**src/rtl/oserdes_pattern_pkg.sv**
```systemverilog
// Shared encodings for the OSERDES pattern sequencer: mode inputs, FSM states
// and a width helper for counters sized from parameters.
package oserdes_pattern_pkg;

  localparam logic [1:0] MODE_IDLE    = 2'b00;
  localparam logic [1:0] MODE_LOOP    = 2'b01;
  localparam logic [1:0] MODE_ONESHOT = 2'b10;

  localparam logic [1:0] ST_HOLD  = 2'd0;
  localparam logic [1:0] ST_IDLE  = 2'd1;
  localparam logic [1:0] ST_LOOP  = 2'd2;
  localparam logic [1:0] ST_BURST = 2'd3;

  // Bits needed to count 0..n-1, never less than one.
  function automatic int unsigned clog2_min1(input int unsigned n);
    return (n > 1) ? $clog2(n) : 1;
  endfunction

endpackage

```
**src/rtl/oserdes_pattern_ram.sv**
```systemverilog
// Simple dual-port pattern store: synchronous write, synchronous read-before-write.
// The read register doubles as the word_out register, loading RST_WORD when not reading.
module oserdes_pattern_ram #(
  parameter int unsigned   DW       = 4,
  parameter int unsigned   AW       = 4,
  parameter logic [DW-1:0] RST_WORD = '0
) (
  input  logic          clock,
  input  logic          reset,
  input  logic          wr_en,
  input  logic [AW-1:0] wr_addr,
  input  logic [DW-1:0] wr_data,
  input  logic          rd_en,
  input  logic [AW-1:0] rd_addr,
  output logic [DW-1:0] rd_data
);

  localparam int unsigned DEPTH = 1 << AW;

  logic [DW-1:0] r_mem [DEPTH];
  logic [DW-1:0] r_rd_data;

  always_ff @(posedge clock) begin
    if (wr_en) r_mem[wr_addr] <= wr_data;
  end

  // Non-blocking read of r_mem gives old data on a same-address collision.
  always_ff @(posedge clock or posedge reset) begin
    if (reset) r_rd_data <= RST_WORD;
    else       r_rd_data <= rd_en ? r_mem[rd_addr] : RST_WORD;
  end

  assign rd_data = r_rd_data;

endmodule

```
**src/rtl/oserdes_pattern_sequencer.sv**
```systemverilog
// Word-clock pattern engine feeding OSERDES D inputs: serializer reset hold, idle,
// continuous loop and triggered one-shot playback. OSERDES_PATTERN_TRIG_COUNT_EN adds trig_count.
module oserdes_pattern_sequencer
  import oserdes_pattern_pkg::*;
#(
  parameter int unsigned      WIDTH             = 4,
  parameter int unsigned      CHANNELS          = 1,
  parameter int unsigned      DEPTH             = 16,
  parameter int unsigned      RESET_HOLD_CYCLES = 1024,
  parameter logic [WIDTH-1:0] IDLE_WORD         = '0,
  localparam int unsigned     AW                = $clog2(DEPTH),
  localparam int unsigned     DW                = WIDTH * CHANNELS
) (
  input  logic          clock,
  input  logic          reset,
  input  logic [1:0]    mode,
  input  logic [AW-1:0] loop_len,
  input  logic          trigger,
  input  logic          wr_en,
  input  logic [AW-1:0] wr_addr,
  input  logic [DW-1:0] wr_data,
`ifdef OSERDES_PATTERN_TRIG_COUNT_EN
  output logic [31:0]   trig_count,
`endif
  output logic [DW-1:0] word_out,
  output logic          serdes_reset,
  output logic          busy,
  output logic          done
);

  localparam int unsigned   HW        = clog2_min1(RESET_HOLD_CYCLES);
  localparam logic [HW-1:0] HOLD_LAST = HW'(RESET_HOLD_CYCLES - 1);
  localparam logic [DW-1:0] IDLE_ALL  = {CHANNELS{IDLE_WORD}};

  logic [1:0]    r_state;
  logic [HW-1:0] r_hold_cnt;
  logic [AW-1:0] r_ptr;
  logic [AW-1:0] r_len;
  logic          r_serdes_reset;
  logic          r_busy;
  logic          r_done;

  logic [1:0]    w_state_nxt;
  logic [HW-1:0] w_hold_nxt;
  logic [AW-1:0] w_ptr_nxt;
  logic [AW-1:0] w_len_nxt;
  logic [AW-1:0] w_ptr_inc;
  logic          w_rd_en;
  logic [AW-1:0] w_rd_addr;
  logic          w_done_nxt;

  assign w_ptr_inc = r_ptr + AW'(1);

  // r_ptr tracks the address currently on word_out; w_rd_addr is the one loaded next edge.
  always_comb begin
    w_state_nxt = r_state;
    w_hold_nxt  = r_hold_cnt;
    w_ptr_nxt   = r_ptr;
    w_len_nxt   = r_len;
    w_rd_en     = 1'b0;
    w_rd_addr   = '0;
    w_done_nxt  = 1'b0;
    case (r_state)
      ST_HOLD: begin
        w_hold_nxt = r_hold_cnt + HW'(1);
        if (r_hold_cnt == HOLD_LAST) w_state_nxt = ST_IDLE;
      end
      ST_IDLE: begin
        if (mode == MODE_LOOP || (mode == MODE_ONESHOT && trigger)) begin
          w_state_nxt = (mode == MODE_LOOP) ? ST_LOOP : ST_BURST;
          w_len_nxt   = loop_len;
          w_ptr_nxt   = '0;
          w_rd_en     = 1'b1;
          w_done_nxt  = (mode == MODE_ONESHOT) && (loop_len == '0);
        end
      end
      ST_LOOP: begin
        if (r_ptr != r_len) begin
          w_ptr_nxt = w_ptr_inc;
          w_rd_en   = 1'b1;
          w_rd_addr = w_ptr_inc;
        end else if (mode == MODE_LOOP) begin
          w_ptr_nxt = '0;
          w_rd_en   = 1'b1;
        end else begin
          w_state_nxt = ST_IDLE;
        end
      end
      ST_BURST: begin
        if (r_ptr != r_len) begin
          w_ptr_nxt  = w_ptr_inc;
          w_rd_en    = 1'b1;
          w_rd_addr  = w_ptr_inc;
          w_done_nxt = (w_ptr_inc == r_len);
        end else begin
          w_state_nxt = ST_IDLE;
        end
      end
      default: w_state_nxt = ST_IDLE;
    endcase
  end

  always_ff @(posedge clock or posedge reset) begin
    if (reset) begin
      r_state        <= ST_HOLD;
      r_hold_cnt     <= '0;
      r_ptr          <= '0;
      r_len          <= '0;
      r_serdes_reset <= 1'b1;
      r_busy         <= 1'b0;
      r_done         <= 1'b0;
    end else begin
      r_state        <= w_state_nxt;
      r_hold_cnt     <= w_hold_nxt;
      r_ptr          <= w_ptr_nxt;
      r_len          <= w_len_nxt;
      r_serdes_reset <= (w_state_nxt == ST_HOLD);
      r_busy         <= (w_state_nxt == ST_LOOP) || (w_state_nxt == ST_BURST);
      r_done         <= w_done_nxt;
    end
  end

`ifdef OSERDES_PATTERN_TRIG_COUNT_EN
  logic [31:0] r_trig_count;
  logic        w_trig_accept;

  assign w_trig_accept = (r_state == ST_IDLE) && (w_state_nxt == ST_BURST);

  always_ff @(posedge clock or posedge reset) begin
    if (reset)              r_trig_count <= '0;
    else if (w_trig_accept) r_trig_count <= r_trig_count + 32'd1;
  end

  assign trig_count = r_trig_count;
`endif

  oserdes_pattern_ram #(
    .DW       (DW),
    .AW       (AW),
    .RST_WORD (IDLE_ALL)
  ) u_ram (
    .clock   (clock),
    .reset   (reset),
    .wr_en   (wr_en),
    .wr_addr (wr_addr),
    .wr_data (wr_data),
    .rd_en   (w_rd_en),
    .rd_addr (w_rd_addr),
    .rd_data (word_out)
  );

  assign serdes_reset = r_serdes_reset;
  assign busy         = r_busy;
  assign done         = r_done;

endmodule

```
**config.mk**
```make
export PLATFORM = asap7
export DESIGN_NAME = oserdes_pattern_sequencer
export DESIGN_NICKNAME = d
export VERILOG_FILES = /design/src/rtl/oserdes_pattern_pkg.sv /design/src/rtl/oserdes_pattern_ram.sv /design/src/rtl/oserdes_pattern_sequencer.sv
export SDC_FILE = /design/constraint.sdc
export NUM_CORES = 1
export LEC_CHECK = 0
export BUFFER_PORTS_ARGS = -buffer_cell BUFx2_ASAP7_75t_R
export CAP_MARGIN = 20
export CORE_MARGIN = 1.5
export CORE_UTILIZATION = 61
export CORNER = TC
export CTS_BUF_LIST = BUFx16f_ASAP7_75t_R
export DETAILED_ROUTE_END_ITERATION = 12
export PLACE_DENSITY = 0.78
export SLEW_MARGIN = 20
export SYNTH_ARGS = -nofsm -noshare
export SYNTH_HDL_FRONTEND = slang
export SYNTH_SLANG_ARGS = --single-unit
```
**constraint.sdc**
```tcl
# times in ps, capacitances in fF
create_clock -name clock -period 390 [get_ports clock]
set_input_delay 78 -clock clock [delete_from_list [all_inputs] [get_ports clock]]
set_output_delay 78 -clock clock [all_outputs]
set_load 5 [all_outputs]
```
==> results of run 1 <==
## power by group through the flow
| stage | registers (mW) | logic [mW] | clock network (mW) |
|---|---|---|---|
| after floorplan | 0.452 | 0.558 | 0 |
| after global placement | 0.460 | 0.606 | 0 |
| after detailed placement | 0.462 | 0.612 | 0 |
| after CTS | 0.456 | 0.615 | 0.277 |
| after global routing | 0.461 | 0.643 | 0.285 |
| final | 0.456 | 0.618 | 0.276 |
## cells in the final DEF, fill, tap and decap left out, types with 2 or more instances in the layout
cell,count
INVx2_ASAP7_75t_R,5
DFFHQNx1_ASAP7_75t_R,64
TIEHIx1_ASAP7_75t_R,26
AND3x1_ASAP7_75t_R,8
BUFx3_ASAP7_75t_R,7
DFFASRHQNx1_ASAP7_75t_R,26
NOR2x1_ASAP7_75t_R,26
BUFx16f_ASAP7_75t_R,9
OR5x1_ASAP7_75t_R,4
INVx1_ASAP7_75t_R,41
AOI22x1_ASAP7_75t_R,6
OAI21x1_ASAP7_75t_R,11
AO221x1_ASAP7_75t_R,10
NAND2x1_ASAP7_75t_R,53
OR3x1_ASAP7_75t_R,13
OR4x1_ASAP7_75t_R,8
AND2x2_ASAP7_75t_R,11
OA21x2_ASAP7_75t_R,55
OR2x2_ASAP7_75t_R,12
XOR2x2_ASAP7_75t_R,12
AO21x1_ASAP7_75t_R,42
AO22x1_ASAP7_75t_R,2
XNOR2x2_ASAP7_75t_R,5
AND4x1_ASAP7_75t_R,7
AO32x1_ASAP7_75t_R,3
BUFx2_ASAP7_75t_R,24
OAI22x1_ASAP7_75t_R,4
OA211x2_ASAP7_75t_R,7
AO22x2_ASAP7_75t_R,3
## state kept, by name, indices dropped and copies added, names as in the netlist
signal,count
busy,1
done,1
r_hold_cnt,10
r_len,4
r_ptr,4
r_state,1
serdes_reset,1
u_ram.r_mem,64
u_ram.rd_data,4
## worst min-delay path by stage
stage | end | slack, ps | cells after the start
after global routing | r_len[0] | 53 | 2
after floorplan | u_ram.r_mem[13][0] | 63 | 2
after CTS | r_len[0] | 55 | 2
after detailed placement | u_ram.r_mem[13][0] | 65 | 2
after global placement | u_ram.r_mem[13][0] | 65 | 2
final | r_len[0] | 55 | 2
## logic make-up (layout without fill, tap and decap cells)
family,Yosys count,count (layout)
compound gates,146,146
xor+xnor,17,17
other cells,1,26
flops,90,90
buf+inv,70,88
simple gates,145,145
## cell type report
cell class	count	area share
clock inverters	7	0.00655
repair buffers	31	0.0332
inverters	41	0.0252
well taps	74	0.0303
flip-flops and latches	90	0.401
clock buffers	9	0.0406
multi-input cells	308	0.448
tie cells	26	0.0160
## layer usage
metal  part of all wire  vias up  global-route usage
M7                    0        -                   0
M6                    0        0                   0
M5                0.021        0              0.0187
M4                0.083       26              0.0195
M3                 0.48      230               0.156
M2                 0.42     2411               0.211
M1                    -     1652                   -
==> load_flow_metrics.sql, run 1 <==
INSERT INTO impl_metrics (metric_group, metric, value, unit) VALUES
('outcome', 'run_status', 'finished clean', ''),
('floorplan', 'floorplan.initialDensity', '0.629', ''),
('synthesis', 'synth.cell_area', '64.5', 'um2'),
('sta', 'tightest_slew', '125', 'ps'),
('synthesis', 'number_of_cells_produced_by_synthesis', '469', ''),
('layout', 'instances_no_fill', '586', ''),
('floorplan', 'std_cell_rows', '37', ''),
('synthesis', 'yosysSeqAreaShare', '0.442', ''),
('global_route', 'grt_start_max_net_pins', '17', ''),
('worst_setup_path', 'critical_path_arrival', '383', 'ps'),
('synthesis', 'synth.yosys.warnings', '1', ''),
('worst_setup_path', 'worst_setup_path_endpoint', 'u_ram.rd_data[1]', ''),
('synthesis', 'synth_compound_area_frac', '0.245', ''),
('synthesis', 'avgSynthCellArea', '0.137', 'um2'),
('sta', 'max-slew-margin-rel', '0.610', ''),
('global_route', 'wire_length_of_the_first_global_routing_pass', '1.93', 'mm'),
('detailed_routing', 'number_of_vias_per_cell', '7.37', ''),
('detailed_routing', 'drc_errors', '0', ''),
('sta', 'grt_setup_unrepaired', 'false', ''),
('sta', 'slew_violations', '0', ''),
('clock_tree', 'cts_num_sinks', '90', ''),
('global_route', 'overflow', '0', ''),
('power_and_ir_drop', 'power_report.internal_total', '876', 'uW'),
('clock_tree', 'htree_num_levels', '3', ''),
('detailed_routing', 'm4_layer_wire_length_in_the_routed_design', '99', 'um'),
('clock_tree', 'cts_resized', '0', ''),
('worst_setup_path', 'worst-path-max-fanout', '12', ''),
('worst_setup_path', 'timing.critical_path.cells', 'XOR2x2, OR4x1, OA211x2, AO22x1, AOI221x1, AO21x1', ''),
('worst_setup_path', 'startpoint_type', 'flop', ''),
('detailed_routing', 'avgRoutedWirePerCell', '2.02', 'um'),
('worst_setup_path', 'reg2regPathDepth', '6', ''),
('synthesis', 'synth_fa_ha_area_frac', '0', ''),
('synthesis', 'synth_area_leaders', 'DFFHQNx1_ASAP7_75t_R (29%), DFFASRHQNx1_ASAP7_75t_R (15%), OA21x2_ASAP7_75t_R (8.7%)', ''),
('worst_setup_path', 'critPathSlowestCell', 'OA211x2_ASAP7_75t_R', ''),
('detailed_routing', 'vias', '4319', ''),
('placed_design', 'dpl_worst_slack', '41.0', 'ps'),
('power_and_ir_drop', 'power.static_leakage', '52.8', 'nW'),
('floorplan', 'pin_count', '25', ''),
('layout', 'area_delta_synth_final', '10.4', '%'),
('synthesis', 'synthSimpleGateAreaFrac', '0.207', ''),
('worst_setup_path', 'timing.critical_path.max_delay_family', 'compound AO/OA/AOI/OAI gates', ''),
('clock_tree', 'cts.path.max_buffers', '2', ''),
('worst_setup_path', 'worst_path_largest_cell_delay', '79', 'ps'),
('sta', 'final_period_minus_worst_setup_slack', '352', 'ps'),
('worst_setup_path', 'crit-reg2reg-capture', 'u_ram.rd_data[1]', ''),
('placed_design', 'place.detailed.instances', '570', ''),
('floorplan', 'core', '102', 'um2'),
('layout', 'final-seq-area', '28.5', 'um2'),
('power_and_ir_drop', 'combinationalPowerShare', '0.458', ''),
('placed_design', 'hpwl_detailed', '849', 'um'),
('min_path', 'min_path_type', 'input port to flop', ''),
('synthesis', 'yosysTopAreaCellShare', '0.290', ''),
('sta', 'final.period_utilization', '0.903', ''),
('floorplan', 'die_h', '13.3', 'um'),
('synthesis', 'synth.cells.most_frequent', 'DFFHQNx1_ASAP7_75t_R (64), OA21x2_ASAP7_75t_R (55), NAND2x1_ASAP7_75t_R (53)', ''),
('clock_tree', 'postCtsSetupBuffers', '0', ''),
('worst_setup_path', 'path_buf_inv', '0', ''),
('power_and_ir_drop', 'report.power.total', '1.35', 'mW'),
('sta', 'finalSetupViolations', '0', ''),
('layout', 'layout.nets', '525', ''),
('synthesis', 'yosysUniqueCellTypes', '34', ''),
('synthesis', 'async_reset_ff_frac', '0.289', ''),
('clock_tree', 'cts_tree', 'built', ''),
('clock_tree', 'clk_latency', '49', 'ps'),
('detailed_routing', 'dr_wl_m3', '564', 'um'),
('placed_design', 'port_buffers', '24', ''),
('layout', 'fraction_of_final_layout_cells_with_drive_strength_greater_than_1', '0.303', ''),
('clock_tree', 'hold_bufs_at_cts', '0', ''),
('layout', 'final_cell_area', '71.2', 'um2'),
('worst_setup_path', 'critical_path_class', 'flop to flop', ''),
('worst_setup_path', 'reg2reg_from', 'r_ptr[2]', '');
Note: power is estimated with default switching activity, not from simulation.
==> inputs of run 2 (changes only) <==
CORE_UTILIZATION = 50   (was 61)
PLACE_DENSITY = 0.66   (was 0.78)
SLEW_MARGIN = default   (was 20)
==> run 2 against run 1 <==
  * Register-to-register slack gained 13 ps
  * Maximum frequency increased by 3.9%
  * Final area grew 0.18%
  * Sequential power about the same
  * Clock skew fell by 1.2 ps
  * Cell count increased by 1.4%
  * Highest routed layer unchanged
==> load_flow_metrics.sql, run 2 (synthesized netlist as in run 1, its figures left out) <==
INSERT INTO impl_metrics (metric_group, metric, value, unit) VALUES
('worst_setup_path', 'critical_path_arrival', '368', 'ps'),
('layout', 'registers_with_the_most_flip_flops', 'u_ram.r_mem x64, r_hold_cnt x10', ''),
('sta', 'tightest_slew', '103', 'ps'),
('clock_tree', 'clk_latency', '48', 'ps'),
('detailed_routing', 'vias', '4230', ''),
('worst_setup_path', 'cp_required', '419', 'ps'),
('layout', 'mostFrequentLayoutCells', 'DFFHQNx1_ASAP7_75t_R (64), OA21x2_ASAP7_75t_R (55), NAND2x1_ASAP7_75t_R (53)', ''),
('clock_tree', 'hold_bufs_at_cts', '0', ''),
('layout', 'fraction_of_final_layout_cells_with_drive_strength_greater_than_1', '0.295', ''),
('worst_setup_path', 'timing.critical_path.cells', 'XOR2x2, OR4x1, BUFx3, AND2x2, OA211x2, OAI22x1, AO22x2', ''),
('global_route', 'overflow', '0', ''),
('min_path', 'min_path_type', 'input port to asynchronous set/reset pin', ''),
('sta', 'slew_violations', '0', ''),
('detailed_routing', 'm4_layer_wire_length_in_the_routed_design', '78', 'um'),
('layout', 'layout.nets', '525', ''),
('power_and_ir_drop', 'power_density_over_cell_area', '18800', 'nW/um2'),
('detailed_routing', 'drc_errors', '0', ''),
('clock_tree', 'path_clk_slew', '11', 'ps'),
('worst_setup_path', 'startpoint_type', 'flop', ''),
('floorplan', 'pin_count', '25', ''),
('worst_setup_path', 'critPathSlowestCell', 'DFFASRHQNx1_ASAP7_75t_R', ''),
('global_route', 'grt_start_max_net_pins', '18', ''),
('worst_setup_path', 'reg2regPathDepth', '7', ''),
('clock_tree', 'cts.path.max_buffers', '2', ''),
('detailed_routing', 'antenna_violating_nets_post_route', '0', ''),
('detailed_routing', 'number_of_vias_per_cell', '7.12', ''),
('sta', 'fmaxAchievable', '2950', 'MHz'),
('sta', 'finalSetupTns', '0', 'ps'),
('floorplan', 'core', '126', 'um2'),
('clock_tree', 'ctsRootBufferMaster', 'BUFx16f_ASAP7_75t_R', ''),
('power_and_ir_drop', 'report.power.total', '1.34', 'mW'),
('clock_tree', 'cts_inserted_buffers', '9', ''),
('global_route', 'gr-usage-all-layers', '0.0758', ''),
('worst_setup_path', 'reg2reg_from', 'r_ptr[2]', ''),
('sta', 'clock-skew-final', '4.04', 'ps'),
('layout', 'flip_flop_count_of_the_largest_register_all_copies_and_words_added', '64', ''),
('detailed_routing', 'dr.first_iter.drc_count', '135', ''),
('power_and_ir_drop', 'power.static_leakage', '52.7', 'nW'),
('detailed_routing', 'first_pass_iters', '3', ''),
('detailed_routing', 'avgRoutedWirePerCell', '2.13', 'um'),
('clock_tree', 'cts_tree', 'built', ''),
('detailed_routing', 'totalWireLength', '1.27', 'mm'),
('layout', 'area_delta_synth_final', '10.6', '%'),
('outcome', 'run_status', 'finished clean', ''),
('clock_tree', 'postCtsSetupBuffers', '0', ''),
('sta', 'grt_setup_unrepaired', 'false', ''),
('placed_design', 'weighted_congestion_reported_at_the_end_of_routability_driven_placement', '0.557', ''),
('clock_tree', 'htree_num_levels', '3', ''),
('detailed_routing', 'dr_wl_m3', '629', 'um'),
('placed_design', 'hpwl_detailed', '916', 'um'),
('detailed_routing', 'routedLengthm2', '526', 'um'),
('placed_design', 'port_buffers', '24', ''),
('layout', 'final_common_cell', 'DFFHQNx1_ASAP7_75t_R', ''),
('floorplan', 'die-width', '14.4', 'um'),
('layout', 'regMostFlops', 'u_ram.r_mem', ''),
('floorplan', 'die_h', '14.4', 'um'),
('clock_tree', 'cts_num_sinks', '90', ''),
('worst_setup_path', 'critical_path_class', 'flop to flop', ''),
('sta', 'max-slew-margin-rel', '0.678', ''),
('global_route', 'wire_length_of_the_first_global_routing_pass', '1.99', 'mm'),
('clock_tree', 'cts_resized', '0', ''),
('floorplan', 'die_area', '206', 'um2'),
('power_and_ir_drop', 'ir_drop_worst_case_vdd', '5.40', 'mV'),
('worst_setup_path', 'worst_path_largest_cell_delay', '78', 'ps'),
('sta', 'final_period_minus_worst_setup_slack', '339', 'ps'),
('worst_setup_path', 'worst-path-max-fanout', '13', ''),
('floorplan', 'std_cell_rows', '41', ''),
('job', 'max_cap_violations', '0', ''),
('sta', 'number_of_hold_violations_in_the_final_report', '0', ''),
('layout', 'antenna-diode-count', '0', ''),
('sta', 'finalSetupViolations', '0', ''),
('worst_setup_path', 'crit-reg2reg-capture', 'u_ram.rd_data[0]', ''),
('global_route', 'grt_pass1_vias', '3871', ''),
('worst_setup_path', 'r2r_slack', '51', 'ps'),
('sta', 'final.period_utilization', '0.870', ''),
('worst_setup_path', 'cp-end-kind', 'flop', ''),
('floorplan', 'floorplan.initialDensity', '0.513', '');
==> run 2: cell count changes in the layout (fill, tap and decap cells not counted) <==
cell / previous run / this run
INVx1_ASAP7_75t_R: 41 / 45
INVx2_ASAP7_75t_R: 5 / 2
INVx5_ASAP7_75t_R: 1 / 0
==> run 2: worst max path at each step <==
stage	slack [ps]	end	from
final	51	u_ram.rd_data[0]	r_ptr[2]
after global routing	42	u_ram.rd_data[0]	r_ptr[2]
after CTS	53	u_ram.rd_data[0]	r_ptr[2]
after detailed placement	57	u_ram.rd_data[0]	r_ptr[2]
after global placement	61	u_ram.rd_data[1]	r_ptr[2]
after floorplan	75	r_state[0]	busy
==> run 2: critical path: cells and delay by family, from the launching register on <==
| family | cells | cell delay [ps] |
|---|---|---|
| AOI/OAI and AO/OA | 3 | 87 |
| and+or+nand+nor | 2 | 80 |
| xor gates and xnor gates | 1 | 40 |
| buffers and inverters | 1 | 32 |
| DFF | 1 | 78 |
==> run 2: final cells by class <==
type	count	area (um2)
fillers	684	54.2
multi-input cells	308	31.9
flip-flops and latches	90	28.5
clock buffers	9	2.89
well taps	82	2.39
repair buffers	31	2.36
inverters	41	1.79
tie cells	26	1.14
clock inverters	7	0.365
==> run 2: where the power goes <==
part / internal, mW / leakage (nW) / switching, mW
Clock: 0.162 / 4.89 / 0.107
Combinational: 0.322 / 28.8 / 0.296
Sequential: 0.391 / 19.0 / 0.0669
Total: 0.874 / 52.7 / 0.470
==> run 2: routing by layer <==
metal  GRT usage  part of all wire
M2         0.173              0.42
M3         0.153              0.50
M4        0.0214             0.062
M5        0.0220             0.024
M6             0                 0
M7             0                 0
==> run 2: per-stage QoR <==
stage | hold slack (ps) | cells | setup slack, ps | utilization | cell area, um2
finish | 47.9 | 594 | 50.8 | 0.568 | 71.3
global route | 49.3 | 594 | 42.0 | 0.568 | 71.3
CTS | 47.2 | 594 | 53.1 | 0.568 | 71.3
detailed placement | 64.3 | 578 | 56.8 | 0.542 | 68.1
global placement | 64.7 | 578 | 60.8 | 0.542 | 68.1
floorplan | 63.0 | 494 | 75.2 | - | 65.6
